The PDK used here is ASAP7 with modified .lib files: the timing, capacitance and power values were changed, while the .lef, .gds and wire RC files are unchanged. All results below are for the modified .lib, and differ from what the original PDK gives.

## src/rtl/fetch_queue_if.sv

```systemverilog
// fetch_queue_if
//   Bundles the memory request/response channel, the redirect inputs and the
//   decode-side handshake of the instruction prefetch queue.
//   master : the prefetch queue (drives requests and the decode head entry)
//   slave  : the environment (memory, branch resolution and decode)
//
//   imem_req/imem_addr     request strobe and address (queue -> memory)
//   imem_valid/imem_rdata  in-order response strobe and word (memory -> queue)
//   redirect/redirect_pc   flush and restart address (branch unit -> queue)
//   instr_valid/instr/instr_pc  head entry (queue -> decode)
//   instr_ready            decode accepts the head entry
//   count                  current FIFO occupancy
interface fetch_queue_if #(
  parameter int DATA_WIDTH = 32,
  parameter int ADDR_WIDTH = 32,
  parameter int DEPTH      = 4
);
  localparam int CNT_W = $clog2(DEPTH + 1);

  logic                  imem_req;
  logic [ADDR_WIDTH-1:0] imem_addr;
  logic                  imem_valid;
  logic [DATA_WIDTH-1:0] imem_rdata;
  logic                  redirect;
  logic [ADDR_WIDTH-1:0] redirect_pc;
  logic                  instr_valid;
  logic [DATA_WIDTH-1:0] instr;
  logic [ADDR_WIDTH-1:0] instr_pc;
  logic                  instr_ready;
  logic [CNT_W-1:0]      count;

  modport master (
    output imem_req, imem_addr,
    input  imem_valid, imem_rdata,
    input  redirect, redirect_pc,
    output instr_valid, instr, instr_pc,
    input  instr_ready,
    output count
  );

  modport slave (
    input  imem_req, imem_addr,
    output imem_valid, imem_rdata,
    output redirect, redirect_pc,
    input  instr_valid, instr, instr_pc,
    output instr_ready,
    input  count
  );
endinterface

```

## src/rtl/fetch_queue.sv

```systemverilog
// fetch_queue
//   Instruction prefetch queue between instruction memory and decode.
//   Generates sequential fetch addresses, keeps at most one memory request
//   in flight and buffers returned words with their PCs in a DEPTH-entry
//   FIFO. A redirect flushes the FIFO and restarts fetch at the new PC.
//
//   clk  : clock, all state updates on the rising edge
//   rst  : synchronous active-high reset
//   bus  : fetch_queue_if.master (memory channel, redirect, decode head)
module fetch_queue #(
  parameter int                    DATA_WIDTH = 32,
  parameter int                    ADDR_WIDTH = 32,
  parameter int                    DEPTH      = 4,
  parameter logic [ADDR_WIDTH-1:0] RESET_PC   = '0
) (
  input logic           clk,
  input logic           rst,
  fetch_queue_if.master bus
);
  localparam int              PTR_W   = $clog2(DEPTH);
  localparam int              CNT_W   = $clog2(DEPTH + 1);
  localparam logic [CNT_W:0]  DEPTH_C = (CNT_W + 1)'(DEPTH);

  // Control state
  logic [ADDR_WIDTH-1:0] fetch_pc_q, fetch_pc_d;
  logic                  outstanding_q, outstanding_d;
  logic                  drop_q, drop_d;
  logic [PTR_W-1:0]      head_q, head_d;
  logic [PTR_W-1:0]      tail_q, tail_d;
  logic [CNT_W-1:0]      count_q, count_d;

  // Data state (no reset needed: only read when count says the slot is live)
  logic [ADDR_WIDTH-1:0] req_pc_q, req_pc_d;
  logic [DATA_WIDTH-1:0] word_mem [DEPTH];
  logic [ADDR_WIDTH-1:0] pc_mem   [DEPTH];

  logic                  resp;
  logic                  accept;
  logic                  issue;
  logic                  deq;
  logic [CNT_W:0]        occ_after_accept;
  logic                  unused_redirect_lsbs;

  assign unused_redirect_lsbs = ^bus.redirect_pc[1:0];

  always_comb begin
    resp   = bus.imem_valid && outstanding_q;
    accept = resp && !drop_q && !bus.redirect;
    // The slot for a response landing this cycle is reserved before a new
    // request may go out, so the FIFO can never overflow. Dequeues are not
    // credited here.
    occ_after_accept = {1'b0, count_q} + {{CNT_W{1'b0}}, accept};
    issue  = !rst && !bus.redirect && (!outstanding_q || bus.imem_valid) &&
             (occ_after_accept < DEPTH_C);
    deq    = (count_q != '0) && bus.instr_ready && !bus.redirect;
  end

  always_comb begin
    fetch_pc_d    = fetch_pc_q;
    req_pc_d      = req_pc_q;
    outstanding_d = outstanding_q;
    drop_d        = drop_q;
    head_d        = head_q;
    tail_d        = tail_q;
    count_d       = count_q;

    if (bus.redirect) begin
      fetch_pc_d    = {bus.redirect_pc[ADDR_WIDTH-1:2], 2'b00};
      head_d        = '0;
      tail_d        = '0;
      count_d       = '0;
      // A response in this cycle is simply discarded; only a request still
      // in flight after this edge needs its future response dropped.
      outstanding_d = outstanding_q && !bus.imem_valid;
      drop_d        = outstanding_q && !bus.imem_valid;
    end else begin
      if (issue) begin
        fetch_pc_d    = fetch_pc_q + ADDR_WIDTH'(4);
        req_pc_d      = fetch_pc_q;
        outstanding_d = 1'b1;
      end else if (resp) begin
        outstanding_d = 1'b0;
      end

      if (resp) begin
        drop_d = 1'b0;
      end

      if (accept) begin
        tail_d = tail_q + PTR_W'(1);
      end

      if (deq) begin
        head_d = head_q + PTR_W'(1);
      end

      case ({accept, deq})
        2'b10:   count_d = count_q + CNT_W'(1);
        2'b01:   count_d = count_q - CNT_W'(1);
        default: count_d = count_q;
      endcase
    end
  end

  always_ff @(posedge clk) begin
    if (rst) begin
      fetch_pc_q    <= RESET_PC;
      outstanding_q <= 1'b0;
      drop_q        <= 1'b0;
      head_q        <= '0;
      tail_q        <= '0;
      count_q       <= '0;
    end else begin
      fetch_pc_q    <= fetch_pc_d;
      outstanding_q <= outstanding_d;
      drop_q        <= drop_d;
      head_q        <= head_d;
      tail_q        <= tail_d;
      count_q       <= count_d;
    end
  end

  always_ff @(posedge clk) begin
    req_pc_q <= req_pc_d;
    if (accept && !rst) begin
      word_mem[tail_q] <= bus.imem_rdata;
      pc_mem[tail_q]   <= req_pc_q;
    end
  end

  assign bus.imem_req    = issue;
  assign bus.imem_addr   = fetch_pc_q;
  assign bus.count       = count_q;
  assign bus.instr_valid = (count_q != '0);
  assign bus.instr       = (count_q != '0) ? word_mem[head_q] : '0;
  assign bus.instr_pc    = (count_q != '0) ? pc_mem[head_q]   : '0;

endmodule

```

## src/flat_wrapper.sv

```systemverilog
// flat-port wrapper written by rule: the top's interface ports become plain ports
module fetch_queue_flat 
#(
  parameter int                    DATA_WIDTH = 32,
  parameter int                    ADDR_WIDTH = 32,
  parameter int                    DEPTH      = 4,
  parameter logic [ADDR_WIDTH-1:0] RESET_PC   = '0
)
  (clk, rst, bus_imem_req, bus_imem_addr, bus_imem_valid, bus_imem_rdata, bus_redirect, bus_redirect_pc, bus_instr_valid, bus_instr, bus_instr_pc, bus_instr_ready, bus_count);
  fetch_queue_if #(.DATA_WIDTH(DATA_WIDTH), .ADDR_WIDTH(ADDR_WIDTH), .DEPTH(DEPTH)) bus_i ();
  input logic clk;
  input logic rst;
  output wire logic [$bits(bus_i.imem_req)-1:0] bus_imem_req;
  output wire logic [$bits(bus_i.imem_addr)-1:0] bus_imem_addr;
  input wire logic [$bits(bus_i.imem_valid)-1:0] bus_imem_valid;
  input wire logic [$bits(bus_i.imem_rdata)-1:0] bus_imem_rdata;
  input wire logic [$bits(bus_i.redirect)-1:0] bus_redirect;
  input wire logic [$bits(bus_i.redirect_pc)-1:0] bus_redirect_pc;
  output wire logic [$bits(bus_i.instr_valid)-1:0] bus_instr_valid;
  output wire logic [$bits(bus_i.instr)-1:0] bus_instr;
  output wire logic [$bits(bus_i.instr_pc)-1:0] bus_instr_pc;
  input wire logic [$bits(bus_i.instr_ready)-1:0] bus_instr_ready;
  output wire logic [$bits(bus_i.count)-1:0] bus_count;
  assign bus_imem_req = bus_i.imem_req;
  assign bus_imem_addr = bus_i.imem_addr;
  assign bus_i.imem_valid = bus_imem_valid;
  assign bus_i.imem_rdata = bus_imem_rdata;
  assign bus_i.redirect = bus_redirect;
  assign bus_i.redirect_pc = bus_redirect_pc;
  assign bus_instr_valid = bus_i.instr_valid;
  assign bus_instr = bus_i.instr;
  assign bus_instr_pc = bus_i.instr_pc;
  assign bus_i.instr_ready = bus_instr_ready;
  assign bus_count = bus_i.count;
  fetch_queue #(.DATA_WIDTH(DATA_WIDTH), .ADDR_WIDTH(ADDR_WIDTH), .DEPTH(DEPTH), .RESET_PC(RESET_PC)) u_core (.clk(clk), .rst(rst), .bus(bus_i));
endmodule
```

## config.mk

```make
export PLATFORM = asap7
export DESIGN_NAME = fetch_queue_flat
export DESIGN_NICKNAME = d
export VERILOG_FILES = /design/src/rtl/fetch_queue_if.sv /design/src/rtl/fetch_queue.sv /design/src/flat_wrapper.sv
export SDC_FILE = /design/constraint.sdc
export NUM_CORES = 1
export LEC_CHECK = 0
export BUFFER_PORTS_ARGS = -buffer_cell BUFx2_ASAP7_75t_R
export CORE_MARGIN = 1.2
export CORE_UTILIZATION = 54
export CORNER = TC
export DETAILED_ROUTE_END_ITERATION = 10
export MAX_ROUTING_LAYER = M5
export PLACE_DENSITY = 0.78
export SETUP_SLACK_MARGIN = 15.0
export SYNTH_ARGS = -nofsm -noshare
export SYNTH_HDL_FRONTEND = slang
export SYNTH_SLANG_ARGS = --single-unit
export TC_NLDM_LIB_FILES = /design/modified/asap7sc7p5t_AO_RVT_TT_nldm_211120.lib /design/modified/asap7sc7p5t_INVBUF_RVT_TT_nldm_220122.lib /design/modified/asap7sc7p5t_OA_RVT_TT_nldm_211120.lib /design/modified/asap7sc7p5t_SIMPLE_RVT_TT_nldm_211120.lib /design/modified/asap7sc7p5t_SEQ_RVT_TT_nldm_220123.lib
```

## constraint.sdc

```tcl
# times in ps, capacitances in fF
create_clock -name clk -period 210 [get_ports clk]
set_input_delay 21 -clock clk [delete_from_list [all_inputs] [get_ports clk]]
set_output_delay 21 -clock clk [all_outputs]
set_load 1 [all_outputs]
```

## asap7_excerpts/config.mk

```make
# From asap7/config.mk (excerpt)
# A value set with ?= is a default, which the design's own settings replace.
export DONT_USE_CELLS          = *x1p*_ASAP7* *xp*_ASAP7*
export DONT_USE_CELLS          += SDF* ICG*
export MIN_ROUTING_LAYER       ?= M2
export MIN_CLK_ROUTING_LAYER   ?= M4
export MAX_ROUTING_LAYER       ?= M7
```

## asap7_excerpts/tech.lef

```lef
# From asap7/lef/asap7_tech_1x_201209.lef (excerpt)
LAYER M1
  TYPE ROUTING ;
  DIRECTION VERTICAL ;
  PITCH 0.036 ;
  WIDTH 0.018 ;
END M1
LAYER M2
  TYPE ROUTING ;
  DIRECTION HORIZONTAL ;
  WIDTH 0.018 ;
  PITCH 0.045 0.036 ;
END M2
LAYER M3
  TYPE ROUTING ;
  DIRECTION VERTICAL ;
  PITCH 0.036 ;
  WIDTH 0.018 ;
END M3
LAYER M4
  TYPE ROUTING ;
  DIRECTION HORIZONTAL ;
  PITCH 0.048 ;
  WIDTH 0.024 ;
END M4
LAYER M5
  TYPE ROUTING ;
  DIRECTION VERTICAL ;
  PITCH 0.048 ;
  WIDTH 0.024 ;
END M5
LAYER M6
  TYPE ROUTING ;
  DIRECTION HORIZONTAL ;
  PITCH 0.064 ;
  WIDTH 0.032 ;
END M6
LAYER M7
  TYPE ROUTING ;
  DIRECTION VERTICAL ;
  PITCH 0.064 ;
  WIDTH 0.032 ;
  TYPE ROUTING ;
  DIRECTION VERTICAL ;
END M7
# From asap7/lef/asap7sc7p5t_28_R_1x_220121a.lef (excerpt)
SITE asap7sc7p5t
  CLASS CORE ;
  SIZE 0.054 BY 0.270 ;
END asap7sc7p5t
```

## asap7_excerpts/setRC.tcl

```tcl
# From asap7/setRC.tcl (excerpt)
# Resistance in kohm and capacitance in fF, per um of wire. Final timing uses extracted values instead.
set_layer_rc -layer M2 -resistance 4.62311E-02 -capacitance 1.84542E-01
set_layer_rc -layer M3 -resistance 3.63251E-02 -capacitance 1.53955E-01
set_layer_rc -layer M4 -resistance 2.03083E-02 -capacitance 1.89434E-01
set_layer_rc -layer M5 -resistance 1.93005E-02 -capacitance 1.71593E-01
set_layer_rc -layer M6 -resistance 1.18619E-02 -capacitance 1.76146E-01
set_layer_rc -layer M7 -resistance 1.25311E-02 -capacitance 1.47030E-01
set_wire_rc -signal -resistance 3.23151E-02 -capacitance 1.73323E-01
set_wire_rc -clock -resistance 5.13971E-02 -capacitance 1.44549E-01
```

## asap7_excerpts/modified/cells.lib

```liberty
/* modified .lib (not the original values) */
/* An excerpt, not the whole library; the values are the modified ones that the flow read. It holds,
   for a selection of cell families, the type with the most instances after synthesis of the first
   run. Some cells of the worst setup path after layout of the first run are included. Delay tables
   are given for some arcs of that path, cut to the rows and columns near its slews and loads. The
   other tables are samples, cut to their first index points. Units and nominal conditions, the same
   in each file, are given once. Everything else is left out. */
/* /design/modified/asap7sc7p5t_AO_RVT_TT_nldm_211120.lib (modified) */
library (asap7sc7p5t_AO_RVT_TT_nldm_211120) {
  delay_model : table_lookup;
  capacitive_load_unit (1,ff);
  leakage_power_unit : "1pW";
  time_unit : "1ps";
  voltage_unit : "1V";
  input_threshold_pct_fall : 50;
  input_threshold_pct_rise : 50;
  nom_voltage : 0.7;
  output_threshold_pct_fall : 50;
  output_threshold_pct_rise : 50;
  slew_lower_threshold_pct_fall : 10;
  slew_lower_threshold_pct_rise : 10;
  slew_upper_threshold_pct_fall : 90;
  slew_upper_threshold_pct_rise : 90;
  lu_table_template (delay_template_7x7_x1) {
    variable_1 : input_net_transition;
    variable_2 : total_output_net_capacitance;
  }
  cell (AO21x1_ASAP7_75t_R) {
    area : 0.08748;
    leakage_power () {
      value : 139.533;
    }
    pin (Y) {
      direction : output;
      function : "(A1 * A2) + (B)";
      timing () {
        related_pin : "A1";
        timing_sense : positive_unate;
        timing_type : combinational;
        cell_rise (delay_template_7x7_x1) {
          index_1 ("5, 10, 20");
          index_2 ("0.72, 1.44, 2.88");
          values ( \
            "13.4628, 16.1052, 20.9067", \
            "14.3574, 16.9985, 21.7956", \
            "16.0006, 18.6445, 23.4514" \
          );
        }
      }
    }
    pin (A1) {
      direction : input;
      capacitance : 0.706152;
      rise_capacitance : 0.706152;
      fall_capacitance : 0.695298;
    }
    pin (A2) {
      direction : input;
      capacitance : 0.723925;
      rise_capacitance : 0.723925;
      fall_capacitance : 0.723405;
    }
    pin (B) {
      direction : input;
      capacitance : 0.724836;
      rise_capacitance : 0.716928;
      fall_capacitance : 0.724836;
    }
  }
}
/* /design/modified/asap7sc7p5t_INVBUF_RVT_TT_nldm_220122.lib (modified) */
library (asap7sc7p5t_INVBUF_RVT_TT_nldm_211120) {
  lu_table_template (delay_template_7x7_x1) {
    variable_1 : input_net_transition;
    variable_2 : total_output_net_capacitance;
  }
  cell (BUFx12f_ASAP7_75t_R) {
    area : 0.26244;
    pin (Y) {
      direction : output;
      function : "A";
      timing () {
        related_pin : "A";
        timing_sense : positive_unate;
        timing_type : combinational;
        cell_fall (delay_template_7x7_x1) {
          index_1 ("20, 40");
          index_2 ("23.04, 46.08");
          values ( \
            "18.979, 23.7331", \
            "23.1629, 27.9643" \
          );
        }
      }
    }
    pin (A) {
      direction : input;
      capacitance : 2.88174;
      rise_capacitance : 2.88174;
      fall_capacitance : 2.87993;
    }
  }
  cell (BUFx2_ASAP7_75t_R) {
    area : 0.0729;
    leakage_power () {
      value : 193.725;
    }
    pin (Y) {
      direction : output;
      function : "A";
      timing () {
        related_pin : "A";
        timing_sense : positive_unate;
        timing_type : combinational;
        cell_fall (delay_template_7x7_x1) {
          index_1 ("10, 20, 40");
          index_2 ("1.44, 2.88");
          values ( \
            "13.7049, 15.7928", \
            "16.2073, 18.237", \
            "20.5845, 22.7267" \
          );
        }
      }
    }
    pin (A) {
      direction : input;
      capacitance : 0.657163;
      rise_capacitance : 0.657163;
      fall_capacitance : 0.657103;
    }
  }
  cell (BUFx6f_ASAP7_75t_R) {
    area : 0.1458;
    pin (Y) {
      direction : output;
      function : "A";
      timing () {
        related_pin : "A";
        timing_sense : positive_unate;
        timing_type : combinational;
        cell_fall (delay_template_7x7_x1) {
          index_1 ("20, 40");
          index_2 ("11.52, 23.04");
          values ( \
            "18.5278, 23.0875", \
            "22.7807, 27.3778" \
          );
        }
      }
    }
    pin (A) {
      direction : input;
      capacitance : 1.47953;
      rise_capacitance : 1.47808;
      fall_capacitance : 1.47953;
    }
  }
  cell (INVx1_ASAP7_75t_R) {
    area : 0.04374;
    leakage_power () {
      value : 57.8094;
    }
    pin (Y) {
      direction : output;
      function : "!A";
      timing () {
        related_pin : "A";
        timing_sense : negative_unate;
        timing_type : combinational;
        cell_rise (delay_template_7x7_x1) {
          index_1 ("5, 10, 20");
          index_2 ("0.72, 1.44");
          values ( \
            "7.11436, 10.1365", \
            "8.96034, 11.9644", \
            "11.941, 15.7267" \
          );
        }
      }
    }
    pin (A) {
      direction : input;
      capacitance : 0.545537;
      rise_capacitance : 0.545537;
      fall_capacitance : 0.545289;
    }
  }
}
/* /design/modified/asap7sc7p5t_OA_RVT_TT_nldm_211120.lib (modified) */
library (asap7sc7p5t_OA_RVT_TT_nldm_211120) {
  lu_table_template (delay_template_7x7_x1) {
    variable_1 : input_net_transition;
    variable_2 : total_output_net_capacitance;
  }
  power_lut_template (power_template_7x7_x1) {
    variable_1 : input_transition_time;
    variable_2 : total_output_net_capacitance;
  }
  cell (OA211x2_ASAP7_75t_R) {
    area : 0.11664;
    pin (Y) {
      direction : output;
      function : "(A1 * B * C) + (A2 * B * C)";
      timing () {
        related_pin : "A2";
        timing_sense : positive_unate;
        timing_type : combinational;
        cell_fall (delay_template_7x7_x1) {
          index_1 ("20, 40");
          index_2 ("1.44, 2.88");
          values ( \
            "35.7935, 39.7477", \
            "42.454, 46.3592" \
          );
        }
      }
    }
    pin (A1) {
      direction : input;
      capacitance : 0.444164;
      rise_capacitance : 0.439642;
      fall_capacitance : 0.444164;
    }
    pin (A2) {
      direction : input;
      capacitance : 0.470386;
      rise_capacitance : 0.470152;
      fall_capacitance : 0.470386;
    }
    pin (B) {
      direction : input;
      capacitance : 0.358369;
      rise_capacitance : 0.358369;
      fall_capacitance : 0.35267;
    }
    pin (C) {
      direction : input;
      capacitance : 0.368053;
      rise_capacitance : 0.368053;
      fall_capacitance : 0.360229;
    }
  }
  cell (OA21x2_ASAP7_75t_R) {
    area : 0.10206;
    leakage_power () {
      value : 224.056;
    }
    pin (Y) {
      direction : output;
      function : "(A1 * B) + (A2 * B)";
      timing () {
        related_pin : "A2";
        timing_sense : positive_unate;
        timing_type : combinational;
        cell_fall (delay_template_7x7_x1) {
          index_1 ("10, 20");
          index_2 ("1.44, 2.88, 5.76");
          values ( \
            "25.1128, 28.5773, 34.3032", \
            "28.2634, 31.7266, 37.4671" \
          );
        }
      }
      internal_power () {
        related_pin : "B";
        when : "(!A1 * A2)";
        rise_power (power_template_7x7_x1) {
          index_1 ("5, 10");
          index_2 ("1.44, 2.88, 5.76");
          values ( \
            "0.154469, 0.161933, 0.169507", \
            "0.151176, 0.158415, 0.166182" \
          );
        }
      }
    }
    pin (A1) {
      direction : input;
      capacitance : 0.504762;
      rise_capacitance : 0.497902;
      fall_capacitance : 0.504762;
    }
    pin (A2) {
      direction : input;
      capacitance : 0.532251;
      rise_capacitance : 0.531371;
      fall_capacitance : 0.532251;
    }
    pin (B) {
      direction : input;
      capacitance : 0.521115;
      rise_capacitance : 0.521115;
      fall_capacitance : 0.514251;
    }
  }
}
/* /design/modified/asap7sc7p5t_SIMPLE_RVT_TT_nldm_211120.lib (modified) */
library (asap7sc7p5t_SIMPLE_RVT_TT_nldm_211120) {
  lu_table_template (delay_template_7x7_x1) {
    variable_1 : input_net_transition;
    variable_2 : total_output_net_capacitance;
  }
  power_lut_template (power_template_7x7_x1) {
    variable_1 : input_transition_time;
    variable_2 : total_output_net_capacitance;
  }
  cell (AND2x2_ASAP7_75t_R) {
    area : 0.08748;
    leakage_power () {
      value : 200.713;
    }
    pin (Y) {
      direction : output;
      function : "(A * B)";
      timing () {
        related_pin : "A";
        timing_sense : positive_unate;
        timing_type : combinational;
        cell_rise (delay_template_7x7_x1) {
          index_1 ("5, 10");
          index_2 ("1.44, 2.88, 5.76");
          values ( \
            "11.9692, 14.1763, 18.0109", \
            "12.7153, 14.9157, 18.7651" \
          );
        }
      }
    }
    pin (A) {
      direction : input;
      capacitance : 0.613824;
      rise_capacitance : 0.613824;
      fall_capacitance : 0.597031;
    }
    pin (B) {
      direction : input;
      capacitance : 0.668429;
      rise_capacitance : 0.668052;
      fall_capacitance : 0.668429;
    }
  }
  cell (NAND2x1_ASAP7_75t_R) {
    area : 0.08748;
    leakage_power () {
      value : 114.957;
    }
    pin (Y) {
      direction : output;
      function : "(!A) + (!B)";
      timing () {
        related_pin : "A";
        timing_sense : negative_unate;
        timing_type : combinational;
        cell_rise (delay_template_7x7_x1) {
          index_1 ("5, 10, 20");
          index_2 ("0.72, 1.44, 2.88");
          values ( \
            "6.74512, 8.67185, 12.4298", \
            "7.86013, 9.8501, 13.5955", \
            "10.238, 12.1904, 15.9823" \
          );
        }
      }
      internal_power () {
        related_pin : "B";
        rise_power (power_template_7x7_x1) {
          index_1 ("5, 10");
          index_2 ("0.72, 1.44");
          values ( \
            "0.174506, 0.181447", \
            "0.16764, 0.173079" \
          );
        }
      }
    }
    pin (A) {
      direction : input;
      capacitance : 1.25753;
      rise_capacitance : 1.25753;
      fall_capacitance : 1.21154;
    }
    pin (B) {
      direction : input;
      capacitance : 1.25772;
      rise_capacitance : 1.25583;
      fall_capacitance : 1.25772;
    }
  }
  cell (NOR2x1_ASAP7_75t_R) {
    area : 0.08748;
    leakage_power () {
      value : 73.8565;
    }
    pin (Y) {
      direction : output;
      function : "(!A * !B)";
      timing () {
        related_pin : "A";
        timing_sense : negative_unate;
        timing_type : combinational;
        cell_rise (delay_template_7x7_x1) {
          index_1 ("5, 10");
          index_2 ("0.72, 1.44, 2.88");
          values ( \
            "5.98252, 7.79102, 11.3538", \
            "6.95173, 8.77451, 12.3558" \
          );
        }
      }
    }
    pin (A) {
      direction : input;
      capacitance : 1.16158;
      rise_capacitance : 1.11794;
      fall_capacitance : 1.16158;
    }
    pin (B) {
      direction : input;
      capacitance : 1.17993;
      rise_capacitance : 1.17993;
      fall_capacitance : 1.17706;
    }
  }
  cell (OR4x1_ASAP7_75t_R) {
    area : 0.10206;
    leakage_power () {
      value : 100.374;
    }
    pin (Y) {
      direction : output;
      function : "(A) + (B) + (C) + (D)";
      timing () {
        related_pin : "A";
        timing_sense : positive_unate;
        timing_type : combinational;
        cell_rise (delay_template_7x7_x1) {
          index_1 ("5, 10");
          index_2 ("0.72, 1.44");
          values ( \
            "12.4168, 15.2372", \
            "13.9761, 16.7832" \
          );
        }
      }
    }
    pin (A) {
      direction : input;
      capacitance : 0.524634;
      rise_capacitance : 0.524634;
      fall_capacitance : 0.521398;
    }
    pin (B) {
      direction : input;
      capacitance : 0.485632;
      rise_capacitance : 0.476145;
      fall_capacitance : 0.485632;
    }
    pin (C) {
      direction : input;
      capacitance : 0.482044;
      rise_capacitance : 0.472586;
      fall_capacitance : 0.482044;
    }
    pin (D) {
      direction : input;
      capacitance : 0.499164;
      rise_capacitance : 0.488217;
      fall_capacitance : 0.499164;
    }
  }
  cell (TIELOx1_ASAP7_75t_R) {
    area : 0.04374;
    leakage_power () {
      value : 1.77148;
    }
    pin (L) {
      direction : output;
      function : "0";
    }
  }
  cell (XNOR2x2_ASAP7_75t_R) {
    area : 0.16038;
    leakage_power () {
      value : 229.441;
    }
    pin (Y) {
      direction : output;
      function : "(A * B) + (!A * !B)";
      timing () {
        related_pin : "A";
        timing_sense : positive_unate;
        timing_type : combinational;
        when : "B";
        cell_rise (delay_template_7x7_x1) {
          index_1 ("5, 10, 20");
          index_2 ("1.44, 2.88, 5.76");
          values ( \
            "25.0254, 29.2488, 36.5017", \
            "26.3449, 30.5677, 37.8221", \
            "28.914, 33.1229, 40.3502" \
          );
        }
      }
    }
    pin (A) {
      direction : input;
      capacitance : 0.982382;
      rise_capacitance : 0.978077;
      fall_capacitance : 0.982382;
    }
    pin (B) {
      direction : input;
      capacitance : 0.949751;
      rise_capacitance : 0.949751;
      fall_capacitance : 0.844128;
    }
  }
}
/* /design/modified/asap7sc7p5t_SEQ_RVT_TT_nldm_220123.lib (modified) */
library (asap7sc7p5t_SEQ_RVT_TT_nldm_220123) {
  lu_table_template (delay_template_7x7) {
    variable_1 : input_net_transition;
    variable_2 : total_output_net_capacitance;
  }
  power_lut_template (passive_power_template_7x1) {
    variable_1 : input_transition_time;
  }
  cell (DFFHQNx1_ASAP7_75t_R) {
    area : 0.2916;
    leakage_power () {
      value : 413.527;
    }
    pin (QN) {
      direction : output;
      function : "IQN";
    }
    pin (CLK) {
      direction : input;
      capacitance : 0.541199;
      rise_capacitance : 0.540892;
      fall_capacitance : 0.541199;
      internal_power () {
        when : "(!D * !QN)";
        fall_power (passive_power_template_7x1) {
          index_1 ("5, 10, 20");
          values ( \
            "0.504977, 0.501956, 0.496765" \
          );
        }
      }
    }
    pin (D) {
      direction : input;
      capacitance : 0.637057;
      rise_capacitance : 0.637057;
      fall_capacitance : 0.633505;
    }
    ff (IQN,IQNN) {
      clocked_on : "CLK";
      next_state : "!D";
    }
  }
  cell (DFFHQNx3_ASAP7_75t_R) {
    area : 0.32076;
    pin (QN) {
      direction : output;
      function : "IQN";
      timing () {
        related_pin : "CLK";
        timing_sense : non_unate;
        timing_type : rising_edge;
        cell_fall (delay_template_7x7) {
          index_1 ("5, 10, 20");
          index_2 ("2.88, 5.76");
          values ( \
            "57.1615, 63.5396", \
            "58.5779, 64.9614", \
            "61.274, 67.6569" \
          );
        }
      }
    }
    pin (CLK) {
      direction : input;
      capacitance : 0.541799;
      rise_capacitance : 0.541799;
      fall_capacitance : 0.541491;
    }
    pin (D) {
      direction : input;
      capacitance : 0.636895;
      rise_capacitance : 0.636895;
      fall_capacitance : 0.63381;
    }
    ff (IQN,IQNN) {
      clocked_on : "CLK";
      next_state : "!D";
    }
  }
}
```

# results with the modified .lib
Word level (Yosys, flattened, before mapping)
Memory sizes are Yosys's and may differ from the RTL's. A register that Yosys moved wholly into a read port is not among the register bits.
Cells that the tools add are included.
Word-level totals
  register bits: 73
  memory bits (writable): 256
  output and inout port bits: 101
  word-level logic and storage cells: 58
  memories: 2
Memories
  u_core.pc_mem: depth 4, bits a word 32, rd ports 1, clocked after memory_dff 1, write ports 1, line fetch_queue.sv:35  | logic [ADDR_WIDTH-1:0] pc_mem [DEPTH];
  u_core.word_mem: depth 4, bits a word 32, rd ports 1, clocked after memory_dff 1, write ports 1, line fetch_queue.sv:34  | logic [DATA_WIDTH-1:0] word_mem [DEPTH];
Operators by class
  $add $sub $neg: 6
  $lt $le $gt $ge: 1
  eq/ne operators: 2
  muxes and demuxes: 15
  bitwise gates (word level): 1
  reductions and logical operators: 23
Operators with widths (number)
  two-way mux 32 bit: 4
  adder 32 x 3 -> 32 bit, second input constant: 1
  logical AND 1 bit: 10
  two-way mux 2 bit: 4
  two-way mux 1 bit: 6
  case mux 3 bit (2 select lines): 1
  nonzero test 2 bit: 3
  nonzero test 3 bit: 2
  logical NOT 1 bit: 5
  adder 2 x 1 -> 2 bit, second input constant: 2
  adder 3 x 1 -> 4 bit: 1
  less-than comparator 4 x 3 -> 1 bit, second input constant: 1
  adder 3 x 1 -> 3 bit, second input constant: 1
  subtractor 3 x 1 -> 3 bit, second input constant: 1
  == test 2 x 1 -> 1 bit, second input constant: 1
  == test 2 bit, second input constant: 1
  AND reduction 2 bit: 1
  OR reduction 2 bit: 1
  logical OR 1 bit: 1
  inverter 1 bit: 1

Logic depth before layout (Yosys ltp)
Gate-level depths: netlist of the first run.
  depth in word-level cells: 8
  gate-level depth with buffers: 8

Least setup slack after synthesis of the first run
OpenSTA, ideal clock, no wires.
  kind: reg-to-reg
  from: register u_core.fetch_pc_q[4] (netlist: u_core.bus.imem_addr[4])
  to: register u_core.fetch_pc_q[31] (netlist: u_core.bus.imem_addr[31])
  arrival: 239.2 ps
  slack: -34.7 ps
  stages on the path, launching flop included: 8
  path buffers: 2
  path through: DFFHQNx1 OR4x1 BUFx3 OR3x1 BUFx3 OR4x1 AND4x1 OR4x1
Between the ends
  longest elaborated chain between the ends: 3
RTL lines
  start, declared: line fetch_queue.sv:25  | logic [ADDR_WIDTH-1:0] fetch_pc_q, fetch_pc_d;
  start signal, assigned: line fetch_queue.sv:114  | fetch_pc_q <= fetch_pc_d;
  adder 32 x 3 -> 32 bit: line fetch_queue.sv:78  | fetch_pc_d = fetch_pc_q + ADDR_WIDTH'(4);
  two-way mux 32 bit: line fetch_queue.sv:77  | if (issue) begin
  two-way mux 32 bit: line fetch_queue.sv:67  | if (bus.redirect) begin
No other way between the ends. The select of a mux whose other input is x is not followed.
A chain may end at the register's enable or synchronous reset.

Cells and area after synthesis of the first run, for the excerpt's cell types
Instances and area
  DFFHQNx1: number 319, area 93.020 µm²
  NAND2x1: number 210, area 18.371 µm²
  INVx1: number 173, area 7.567 µm²
  OA21x2: number 164, area 16.738 µm²
  AO21x1: number 135, area 11.810 µm²
  OA211x2: number 132, area 15.396 µm²
  BUFx2: number 131, area 9.550 µm²
  NOR2x1: number 115, area 10.060 µm²
  AND2x2: number 99, area 8.661 µm²
  OR4x1: number 26, area 2.654 µm²
  XNOR2x2: number 5, area 0.802 µm²
  TIELOx1: number 1, area 0.044 µm²
  other types (20): number 216, area 23.590 µm²
  total: number 1726, area 218.263 µm²

Cell delays on the worst setup path of the routed design of the first run
Extracted parasitics: loads include the wires, and delays are computed at the effective capacitance, not at the whole load.
Launch
  kind: reg-to-output
  clock arrival at the launching flip-flop: 65.2 ps
Arc by arc
  DFFHQNx3: pins CLK -> QN, edge in and out rise -> fall, input wire delay 0.0 ps, input transition 11.4 ps, load capacitance 3.06 fF, arc delay 59.3 ps
  BUFx6f: pins A -> Y, edge in and out fall -> fall, input wire delay 0.2 ps, input transition 26.1 ps, load capacitance 20.05 fF, arc delay 21.1 ps
  BUFx12f: pins A -> Y, edge in and out fall -> fall, input wire delay 3.8 ps, input transition 24.2 ps, load capacitance 28.73 fF, arc delay 17.8 ps
  OA211x2: pins A2 -> Y, edge in and out fall -> fall, input wire delay 6.5 ps, input transition 26.5 ps, load capacitance 0.60 fF, arc delay 35.7 ps
  OA21x2: pins A2 -> Y, edge in and out fall -> fall, input wire delay 0.0 ps, input transition 12.6 ps, load capacitance 1.47 fF, arc delay 25.9 ps
  BUFx2: pins A -> Y, edge in and out fall -> fall, input wire delay 0.3 ps, input transition 11.4 ps, load capacitance 1.65 fF, arc delay 14.3 ps
End of the path
  arrival: 250.3 ps
  data required time: 189.0 ps
  slack: -61.3 ps

# results with the modified .lib
==> results of run 1 <==
cell type report:
type	instances	area share (%)
clock buffer	37	2.22
inverter	174	2.85
tap	146	1.55
clock inverter	22	0.551
timing repair buffer	519	18.7
multi-input combinational	1098	40.2
tie	4	0.0636
sequential	319	33.8
state kept, by name, indices dropped and copies added (netlist names), named ones only:
name / cells
u_core.bus.count: 3
u_core.bus.imem_addr: 30
u_core.drop_q: 1
u_core.head_q: 2
u_core.outstanding_q: 1
u_core.pc_mem: 120
u_core.req_pc_q: 30
u_core.tail_q: 2
u_core.word_mem: 128
power groups by stage:
| stage | logic (W) | clock network [W] | registers, W |
|---|---|---|---|
| floorplan | 0.000469 | 0 | 0.00201 |
| global placement | 0.000586 | 0 | 0.00202 |
| detailed placement | 0.000592 | 0 | 0.00203 |
| CTS | 0.000691 | 0.00129 | 0.00201 |
| global route | 0.000741 | 0.00135 | 0.00202 |
| finish | 0.000712 | 0.00128 | 0.00201 |
layer usage:
| metal | track usage (%) | routed length, um |
|---|---|---|
| M3 | 25.1 | 2550 |
| M2 | 26.4 | 1870 |
| M6 | - | 0 |
| M4 | 3.09 | 516 |
| M7 | - | 0 |
| M5 | 2.13 | 122 |
kinds of logic (layout without fill, tap and decap cells):
| logic type | after synthesis | after routing |
|---|---|---|
| buffers and inverters | 309 | 752 |
| other | 1 | 4 |
| AOI/OAI and AO/OA | 535 | 536 |
| DFF | 319 | 319 |
| xor gates and xnor gates | 6 | 6 |
| and+or+nand+nor | 556 | 556 |
repair_timing:
item	CTS	global route
setup endpoints to repair	343	365
setup buffers	30	14
gates cloned	19	1
gates resized for setup	161	25
pin swaps	49	37
endpoints found under the hold margin	161	0
hold buffers	152	0
synthesized netlist by cell type, types with 6 or more instances:
cell | n | area (um^2)
AND2x2 | 99 | 8.66
AND3x1 | 50 | 4.37
AND4x1 | 8 | 0.816
AO21x1 | 135 | 11.8
AO32x1 | 12 | 1.40
AOI211x1 | 7 | 1.22
AOI21x1 | 77 | 8.98
BUFx2 | 131 | 9.55
DFFHQNx1 | 319 | 93.0
INVx1 | 173 | 7.57
NAND2x1 | 210 | 18.4
NOR2x1 | 115 | 10.1
NOR3x1 | 6 | 0.962
OA211x2 | 132 | 15.4
OA21x2 | 164 | 16.7
OR2x2 | 10 | 0.875
OR3x1 | 22 | 1.92
OR4x1 | 26 | 2.65
per-stage QoR:
stage	utilization, %	TNS [ps]	std cells	instance area, um^2	setup WS [ps]
floorplan	-	-248	1729	220	-34.3
detailed placement	61.0	-166	2044	241	-15.8
CTS	69.0	-3931	2304	273	-60.4
global route	69.7	-6555	2319	275	-70.8
finish	69.7	-5385	2319	275	-61.3
global placement	61.0	-108	2044	241	-13.8
how the worst max path moves through the flow:
| stage | start | endpoint |
|---|---|---|
| 3_3_place_gp | u_core.bus.imem_addr[15] | u_core.bus.imem_addr[31] |
| 6_report | register | bus_instr[18] |
| 2_1_floorplan | u_core.bus.imem_addr[3] | u_core.bus.imem_addr[31] |
| 3_5_place_dp | u_core.bus.imem_addr[7] | u_core.bus.imem_addr[18] |
| 5_1_grt | register | bus_instr[18] |
| 4_1_cts | register | bus_instr[18] |
worst min-delay path, stage by stage:
cell	delay (ps)
BUFx2	10
BUFx2	11
BUFx2	11
BUFx2	12
AOI22x1	8
AOI21x1	7
==> qor.yml, run 1 <==
worst_setup_path:
  worstPathRequired_ps: 189
  crit_slowest_cell: "DFFHQNx3"
  arrival_ps: 250
  cp-start-kind: "register"
  path_cells: "BUFx6f -> BUFx12f -> OA211x2 -> OA21x2 -> BUFx2"
  r2r_cells: 9
  critPathCaptureType: "output pin"
  r2r-end: "u_core.bus.imem_addr[18]"
  max_stage_delay_ps: 59
  regToRegSetupSlack_ps: -32
  r2r-start: "u_core.outstanding_q"
  worstPathMaxFanout: 29
  path_buf_inv: 3
  path_class: "reg2out"
  cpLargestDelayFamily: "compound AO/OA/AOI/OAI gates"
  cp.depth: 5
route:
  num_vias: 16700
  wl_mm: 5.05
  avgViaCountPerCell: 7.19
  dr.pass1.iters: 4
  drc: 0
  ant_nets: 0
  drtIter0Drc: 312
  avgRoutedWirePerCell_um: 2.18
logic_synthesis:
  yosys.area_share.simple_pct: 22.9
  synth_xor_area_share_pct: 0.441
  avgSynthCellArea_um2: 0.126
  ys.flop_type: "DFFHQNx1"
  yosysSeqAreaShare_pct: 42.6
  synthAdderAreaFrac_pct: 0
  synth-compound-area-share_pct: 26.0
  synth_comb_area_leader: "compound AO/OA/AOI/OAI gates"
  syn-cell-area_um2: 218
  synth_warnings: 1
  ys_ff_latch: 319
  synthDistinctLibCells: 32
  async_flop_share_pct: 0
  syn-instance-count: 1726
clocking:
  clkTransAtPathRegs_ps: 13
  numClockSinks: 319
  cts_tree: "built"
  root_buffer: "BUFx4"
  insertion_delay_ps: 67
  cts_buffers: 36
  clk_path_buf_depth: 3
  cts-htree-levels: 2
place:
  place.gp.congestion: 0.588
  place_hpwl_mm: 3.14
  numPortBuffers: 163
timing:
  skew_ps: 5.64
  max_freq_mhz: 3690
  worst_pin_slew_ps: 64.8
  setup_viol: 288
  period_share_pct: 129
  maxSlewViolCount: 0
  fin_crit_ps: 271
  hold_violations: 0
  max_slew_margin_pct: 79.7
  final.setup.worst_slack_ps: -61.3
  rsz0062_at_grt: "yes"
  timing.hold.ws_ps: 4.04
min_path:
  holdPathEnd: "u_core.bus.imem_addr[10]"
  hold_path_depth: 6
  min-delay-start: "bus_redirect_pc[10]"
  hold_class: "in2reg"
job:
  drv_cap: 0
die:
  io_pins: 170
  row_count: 73
  die_h_um: 22.5
  initial_utilization_pct: 55.3
  die_area_um2: 506
  core_area_um2: 395
  dieWidth_um: 22.5
layout:
  ff_latch_area_um2: 93.1
  diodes: 0
  final_cell_mix: "DFFHQNx1, BUFx2, NAND2x1"
  drive_gt1_share_pct: 47.8
  synthToLayoutAreaGrowth_pct: 26.0
  multiInputGateArea_um2: 111
  fin_nets: 2221
  fill_cells: 1846
  final_common_cell: "DFFHQNx1"
status:
  violations: "negative setup slack"
  status: "complete, but fails checks"
power_and_ir_drop:
  p_total_w: 0.00400
  sw_frac_of_total_pct: 28.8
  pwr-share-clk_pct: 32.0
  p_seq_share_pct: 50.2
  p_int_w: 0.00285
  p_switching_w: 0.00115
  leakage_nw: 436
  p_comb_share_pct: 17.8
  p_per_area_nw_per_um2: 14500
  ir_worst_vdd_v: 0.00608
global_routing:
  grt_max_degree: 43
  grt_pass1_wl_mm: 7.82
  grt.overflow.total: 0
  grt_pass1_vias: 15600
  grtUsageTotal_pct: 15.3
No activity file was read; power rests on OpenSTA's default activity.
==> run 2: changes to the inputs <==
Settings changed: CTS_BUF_LIST from default to BUFx16f_ASAP7_75t_R.
# results with the modified .lib
==> run 2 against run 1 <==
Compared with the run above:
- largest power group unchanged
- sequential power about the same
- the flow still finishes with violations (negative setup slack)
- register-to-register slack better by 7 ps
- total power shrank 0.19%
==> qor.yml, run 2 (same netlist as run 1, synthesis figures left out) <==
status:
  status: "complete, but fails checks"
  violations: "negative setup slack"
power_and_ir_drop:
  leakage_nw: 483  # +11%
  p_total_w: 0.00399  # -0.19%
  ir_worst_vdd_v: 0.00871  # +43%
  p_per_area_nw_per_um2: 14100  # -2.9%
die:
  row_count: 73  # unchanged
  io_pins: 170  # unchanged
  dieWidth_um: 22.5  # unchanged
  die_area_um2: 506  # unchanged
  die_h_um: 22.5  # unchanged
  initial_utilization_pct: 55.3  # unchanged
  core_area_um2: 395  # unchanged
global_routing:
  grt_pass1_wl_mm: 7.55  # -3.4%
  grt_pass1_vias: 15000  # -4.1%
  grtUsageTotal_pct: 14.6  # -0.71 points
  grt_max_degree: 43  # unchanged
  grt.overflow.total: 0  # unchanged
route:
  dr.pass1.iters: 4  # unchanged
  drc: 0  # unchanged
  num_vias: 16700  # +0.45%
  drtIter0Drc: 517  # +66%
  avgRoutedWirePerCell_um: 2.35  # +7.7%
  ant_nets: 0  # unchanged
  avgViaCountPerCell: 7.38  # +2.7%
  wl_mm: 5.33  # +5.4%
place:
  place_hpwl_mm: 3.14  # unchanged
  numPortBuffers: 163  # unchanged
  place.gp.congestion: 0.588  # unchanged
  dpl-instance-area_um2: 241  # unchanged
clocking:
  insertion_delay_ps: 52  # -15 ps
  numClockSinks: 319  # unchanged
  clkTransAtPathRegs_ps: 18  # +5 ps
  cts-htree-levels: 1  # -1
  cts_buffers: 17  # -53%
  clk_path_buf_depth: 3  # unchanged
  root_buffer: "BUFx16f"
  cts_tree: "built"
worst_setup_path:
  arrival_ps: 238  # -12 ps
  worstPathRequired_ps: 189  # about the same
  path_class: "reg2out"
  r2r_cells: 9  # unchanged
  r2r-end: "u_core.bus.imem_addr[16]"
  critPathCaptureType: "output pin"
  regToRegSetupSlack_ps: -24  # +7 ps
  cp-start-kind: "register"
  worstPathMaxFanout: 29  # unchanged
  r2r-start: "u_core.drop_q"
timing:
  max_freq_mhz: 3860  # +4.7%
  fin_crit_ps: 259  # -12.2 ps
  skew_ps: 6.39  # +0.749 ps
  worst_pin_slew_ps: 66.4  # +1.56 ps
  period_share_pct: 123  # -5.8 points
  max_slew_margin_pct: 79.2  # -0.49 points
  setup_viol: 352  # +22%
  final.setup.worst_slack_ps: -49.1  # +12.2 ps
  hold_violations: 0  # unchanged
  rsz0062_at_grt: "yes"
  maxSlewViolCount: 0  # unchanged
layout:
  final_cell_mix: "DFFHQNx1, BUFx2, NAND2x1"
  regMostFlops: "u_core.word_mem"
  final_common_cell: "DFFHQNx1"
  largest_reg_flops: 128  # unchanged
  design_area_um2: 283  # +2.8%
  fill_cells: 1824  # -1.2%
  fin_nets: 2182  # -1.8%
  diodes: 0  # unchanged
  synthToLayoutAreaGrowth_pct: 29.5
  reg_top3: "u_core.word_mem: 128 flops, u_core.pc_mem: 120 flops"
  drive_gt1_share_pct: 48.8  # +1.1 points
min_path:
  holdPathEnd: "u_core.bus.imem_addr[14]"
  hold_class: "in2reg"
  min-delay-start: "bus_redirect_pc[14]"
  hold_path_depth: 3  # -3
job:
  drv_cap: 0  # unchanged
-- run 2: cell types whose count changed in the layout (fill, tap and decap cells not counted), sizes merged --
| cell | before | now |
|---|---|---|
| BUF | 556 | 516 |
| INV | 195 | 185 |
-- run 2: where the power goes --
group | switching [W] | leakage, nW | internal, W
combinational | 0.000254 | 343 | 0.000439
sequential | 0.000210 | 127 | 0.00180
clock | 0.000698 | 13.5 | 0.000591
total | 0.00116 | 483 | 0.00283
-- run 2: cell type report --
cell class	instances	area (um^2)	area share, %
clock inverters	12	1.09	0.387
well taps	146	4.26	1.51
tie cells	4	0.175	0.0619
inverters	174	7.79	2.75
flip-flops and latches	319	93.1	32.9
multi-input cells	1098	113	40.1
clock buffers	17	5.45	1.93
repair buffers	499	57.5	20.3
-- run 2: worst max-delay path: stages, from the launching register on --
cell and delay [ps]:
DFFHQNx3 66, BUFx12f 18, BUFx12f 15, OA211x2 36, OA21x2 26, BUFx2 14
-- run 2: worst max-delay path by stage --
stage                                          end  slack, ps  depth (start not counted)
after global routing                  bus_instr[9]        -52                          7
after floorplan           u_core.bus.imem_addr[31]        -34                          7
after CTS                            bus_instr[18]        -43                          6
final                                bus_instr[18]        -49                          5
after detailed placement  u_core.bus.imem_addr[18]        -16                          6
after global placement    u_core.bus.imem_addr[31]        -14                          5
-- run 2: timing repair --
action / CTS / global route
endpoints found under the hold margin: 136 / 5
setup endpoints to repair: 345 / 350
resized for setup: 142 / 228
setup buffers: 31 / 37
cloned: 14 / 37
pin swaps: 48 / 78
hold buffers: 75 / 2
-- run 2: metal layers --
metal,vias up,global-route usage [%],routed length [um]
M6,0,-,0
M3,1074,24.1,2700
M2,9043,26.2,1970
M1,6520,-,-
M4,108,2.19,552
M7,-,-,0
M5,0,1.57,108
-- run 2: per-stage QoR --
step / std cells / worst slack [ps] / hold WS [ps] / util [%] / TNS, ps
after floorplan: 1729 / -34.3 / 26.3 / - / -248
after global placement: 2044 / -13.8 / 39.6 / 61.0 / -108
after detailed placement: 2044 / -15.8 / 40.1 / 61.0 / -166
after CTS: 2193 / -43.1 / 0.00907 / 67.0 / -2707
after global routing: 2269 / -52.2 / 0.257 / 71.6 / -7551
final: 2269 / -49.1 / 2.34 / 71.6 / -5926
==> run 3: changes to the inputs <==
Settings changed: MAX_ROUTING_LAYER M5 to default.
# results with the modified .lib
==> run 3 against run 2 <==
Compared with the run above:
- the run still ends with negative setup slack unresolved
- critical path depth stayed put
- hold slack got worse by 0.74 ps
- total power rose by 0.58%
- global-route usage decreased by 2.2 points
- first-iteration DRC count shrank 16%
- core utilization grew 0.17 points
- cell count hardly changed
- die area stayed put
- clock-buffer cell count unchanged
- largest cell class unchanged
- largest power group unchanged
==> qor.yml, run 3 (same netlist as run 1, synthesis figures left out) <==
min_path:
  hold_path_depth: 3  # unchanged
  holdPathEnd: "u_core.bus.imem_addr[15]"
  hold_class: "in2reg"
  min-delay-start: "bus_redirect_pc[15]"
global_routing:
  grt.overflow.total: 0  # unchanged
  grtUsageTotal_pct: 12.4  # -2.2 points
  grt_pass1_vias: 15300  # +2.3%
  grt_pass1_wl_mm: 8.23  # +8.9%
  grt_max_degree: 39  # -9.3%
layout:
  fin_nets: 2183  # +0.046%
  reg_top3: "u_core.word_mem: 128 flops, u_core.pc_mem: 120 flops"
  regMostFlops: "u_core.word_mem"
  final_common_cell: "DFFHQNx1"
  synthToLayoutAreaGrowth_pct: 29.8
  final_cell_mix: "DFFHQNx1, BUFx2, NAND2x1"
  final_core_util_pct: 71.8  # +0.17 points
  diodes: 0  # unchanged
  drive_gt1_share_pct: 47.6  # -1.2 points
  largest_reg_flops: 128  # unchanged
timing:
  final.setup.worst_slack_ps: -54.0  # -4.95 ps
  hold_violations: 0  # unchanged
  setup_viol: 335  # -4.8%
  rsz0062_at_grt: "yes"
  skew_ps: 7.02  # +0.629 ps
  worst_pin_slew_ps: 71.1  # +4.74 ps
  max_freq_mhz: 3790  # -1.9%
  fin_crit_ps: 264  # +4.95 ps
  tns_ps: -5572  # +353 ps
  maxSlewViolCount: 0  # unchanged
  max_slew_margin_pct: 77.8  # -1.5 points
  period_share_pct: 126  # +2.4 points
route:
  wl_mm: 5.41  # +1.7%
  drtIter0Drc: 435  # -16%
  drc: 0  # unchanged
  dr.pass1.iters: 4  # unchanged
  num_vias: 16900  # +1.1%
  ant_nets: 0  # unchanged
  avgViaCountPerCell: 7.45  # +0.98%
  avgRoutedWirePerCell_um: 2.38  # +1.6%
worst_setup_path:
  cp-start-kind: "register"
  cpLargestDelayFamily: "compound AO/OA/AOI/OAI gates"
  r2r-end: "u_core.bus.imem_addr[30]"
  arrival_ps: 243  # +5 ps
  worstPathMaxFanout: 28  # -3.4%
  r2r-start: "u_core.bus.imem_addr[15]"
  path_cells: "BUFx3 -> BUFx12f -> OA211x2 -> OA21x2 -> BUFx2"
  crit_slowest_cell: "DFFHQNx3"
  max_stage_delay_ps: 65  # about the same
  path_class: "reg2out"
  critPathCaptureType: "output pin"
  path_buf_inv: 3  # unchanged
  regToRegSetupSlack_ps: -26  # about the same
  r2r_cells: 5  # -4
  worstPathRequired_ps: 189  # about the same
clocking:
  clk_path_buf_depth: 3  # unchanged
  numClockSinks: 319  # unchanged
  clkTransAtPathRegs_ps: 17  # about the same
  cts_tree: "built"
  insertion_delay_ps: 52  # about the same
  root_buffer: "BUFx16f"
  cts-htree-levels: 1  # unchanged
  cts_buffers: 17  # unchanged
die:
  core_area_um2: 395  # unchanged
  io_pins: 170  # unchanged
  die_area_um2: 506  # unchanged
  die_h_um: 22.5  # unchanged
  dieWidth_um: 22.5  # unchanged
  row_count: 73  # unchanged
  initial_utilization_pct: 55.3  # unchanged
power_and_ir_drop:
  leakage_nw: 486  # +0.60%
  ir_worst_vdd_v: 0.0101  # +16%
  p_per_area_nw_per_um2: 14200  # +0.35%
place:
  place.gp.congestion: 0.546  # -7.2%
  place_hpwl_mm: 3.19  # +1.5%
  numPortBuffers: 163  # unchanged
status:
  violations: "negative setup slack"
  status: "complete, but fails checks"
job:
  drv_cap: 0  # unchanged
-- run 3: changes by cell type in the layout (fill, tap and decap cells not counted), moves of 3 or more --
cell,previous run,this run
BUFx4,4,1
BUFx2,203,218
BUFx12f,66,57
NOR2x2,67,37
CKINVDCx5p33,0,4
NOR2x1,48,78
BUFx16f,19,22
AND2x4,0,30
INVx1,172,168
BUFx3,138,134
AND2x2,99,69
-- run 3: how the worst max path moves through the flow --
stage / slack [ps] / depth (start not counted) / to / startpoint
6_report: -54 / 5 / bus_instr_pc[16] / register
3_5_place_dp: -21 / 6 / u_core.bus.imem_addr[31] / u_core.bus.imem_addr[5]
4_1_cts: -48 / 6 / bus_instr[6] / register
5_1_grt: -52 / 5 / bus_instr_pc[20] / register
3_3_place_gp: -18 / 7 / u_core.bus.imem_addr[18] / u_core.bus.imem_addr[5]
2_1_floorplan: -34 / 7 / u_core.bus.imem_addr[31] / u_core.bus.imem_addr[3]
-- run 3: cell type report --
type                    count  area [um^2]
multi-input cells        1097          113
fillers                  1765          112
flip-flops and latches    319         93.1
repair buffers            501         56.9
inverters                 174         7.83
clock buffers              17         5.45
well taps                 146         4.26
clock inverters            13         2.58
tie cells                   4        0.175
-- run 3: power by group --
part           leakage [nW]  switching, W  internal (W)
combinational           345      0.000254      0.000410
sequential              127      0.000190       0.00180
clock                  14.6      0.000752      0.000613
total                   486       0.00120       0.00282
-- run 3: what timing repair did --
| item | 4_1_cts | 5_1_grt |
|---|---|---|
| cloned | 47 | 2 |
| setup endpoints to repair | 365 | 373 |
| hold endpoints to repair | 138 | 0 |
| resized for setup | 272 | 80 |
| setup buffers | 43 | 25 |
| hold buffers | 83 | 0 |
| pin swaps | 44 | 30 |
-- run 3: layer usage --
metal	routed length [um]	vias to the layer above	global-route usage, %
M3	2780	1172	26.8
M6	0	0	0
M4	597	118	2.41
M1	-	6522	-
M2	1940	9112	29.0
M7	0	-	0
M5	94	0	1.56
-- run 3: through the flow --
step,area (um^2),total power [W],worst slack (ps),hold WS (ps),instances
2_1_floorplan,220,0.00248,-34.3,26.3,1729
3_5_place_dp,240,0.00262,-20.8,39.5,2041
4_1_cts,276,0.00400,-48.0,0.0430,2244
3_3_place_gp,240,0.00261,-18.3,39.5,2041
6_report,283,0.00402,-54.0,1.60,2271
5_1_grt,283,0.00410,-51.7,0.717,2271
-- run 3: worst reg2reg max path: cells and delay by family, from the launching register on --
family,cells,stage delay [ps]
simple gates,5,182
flops,1,44
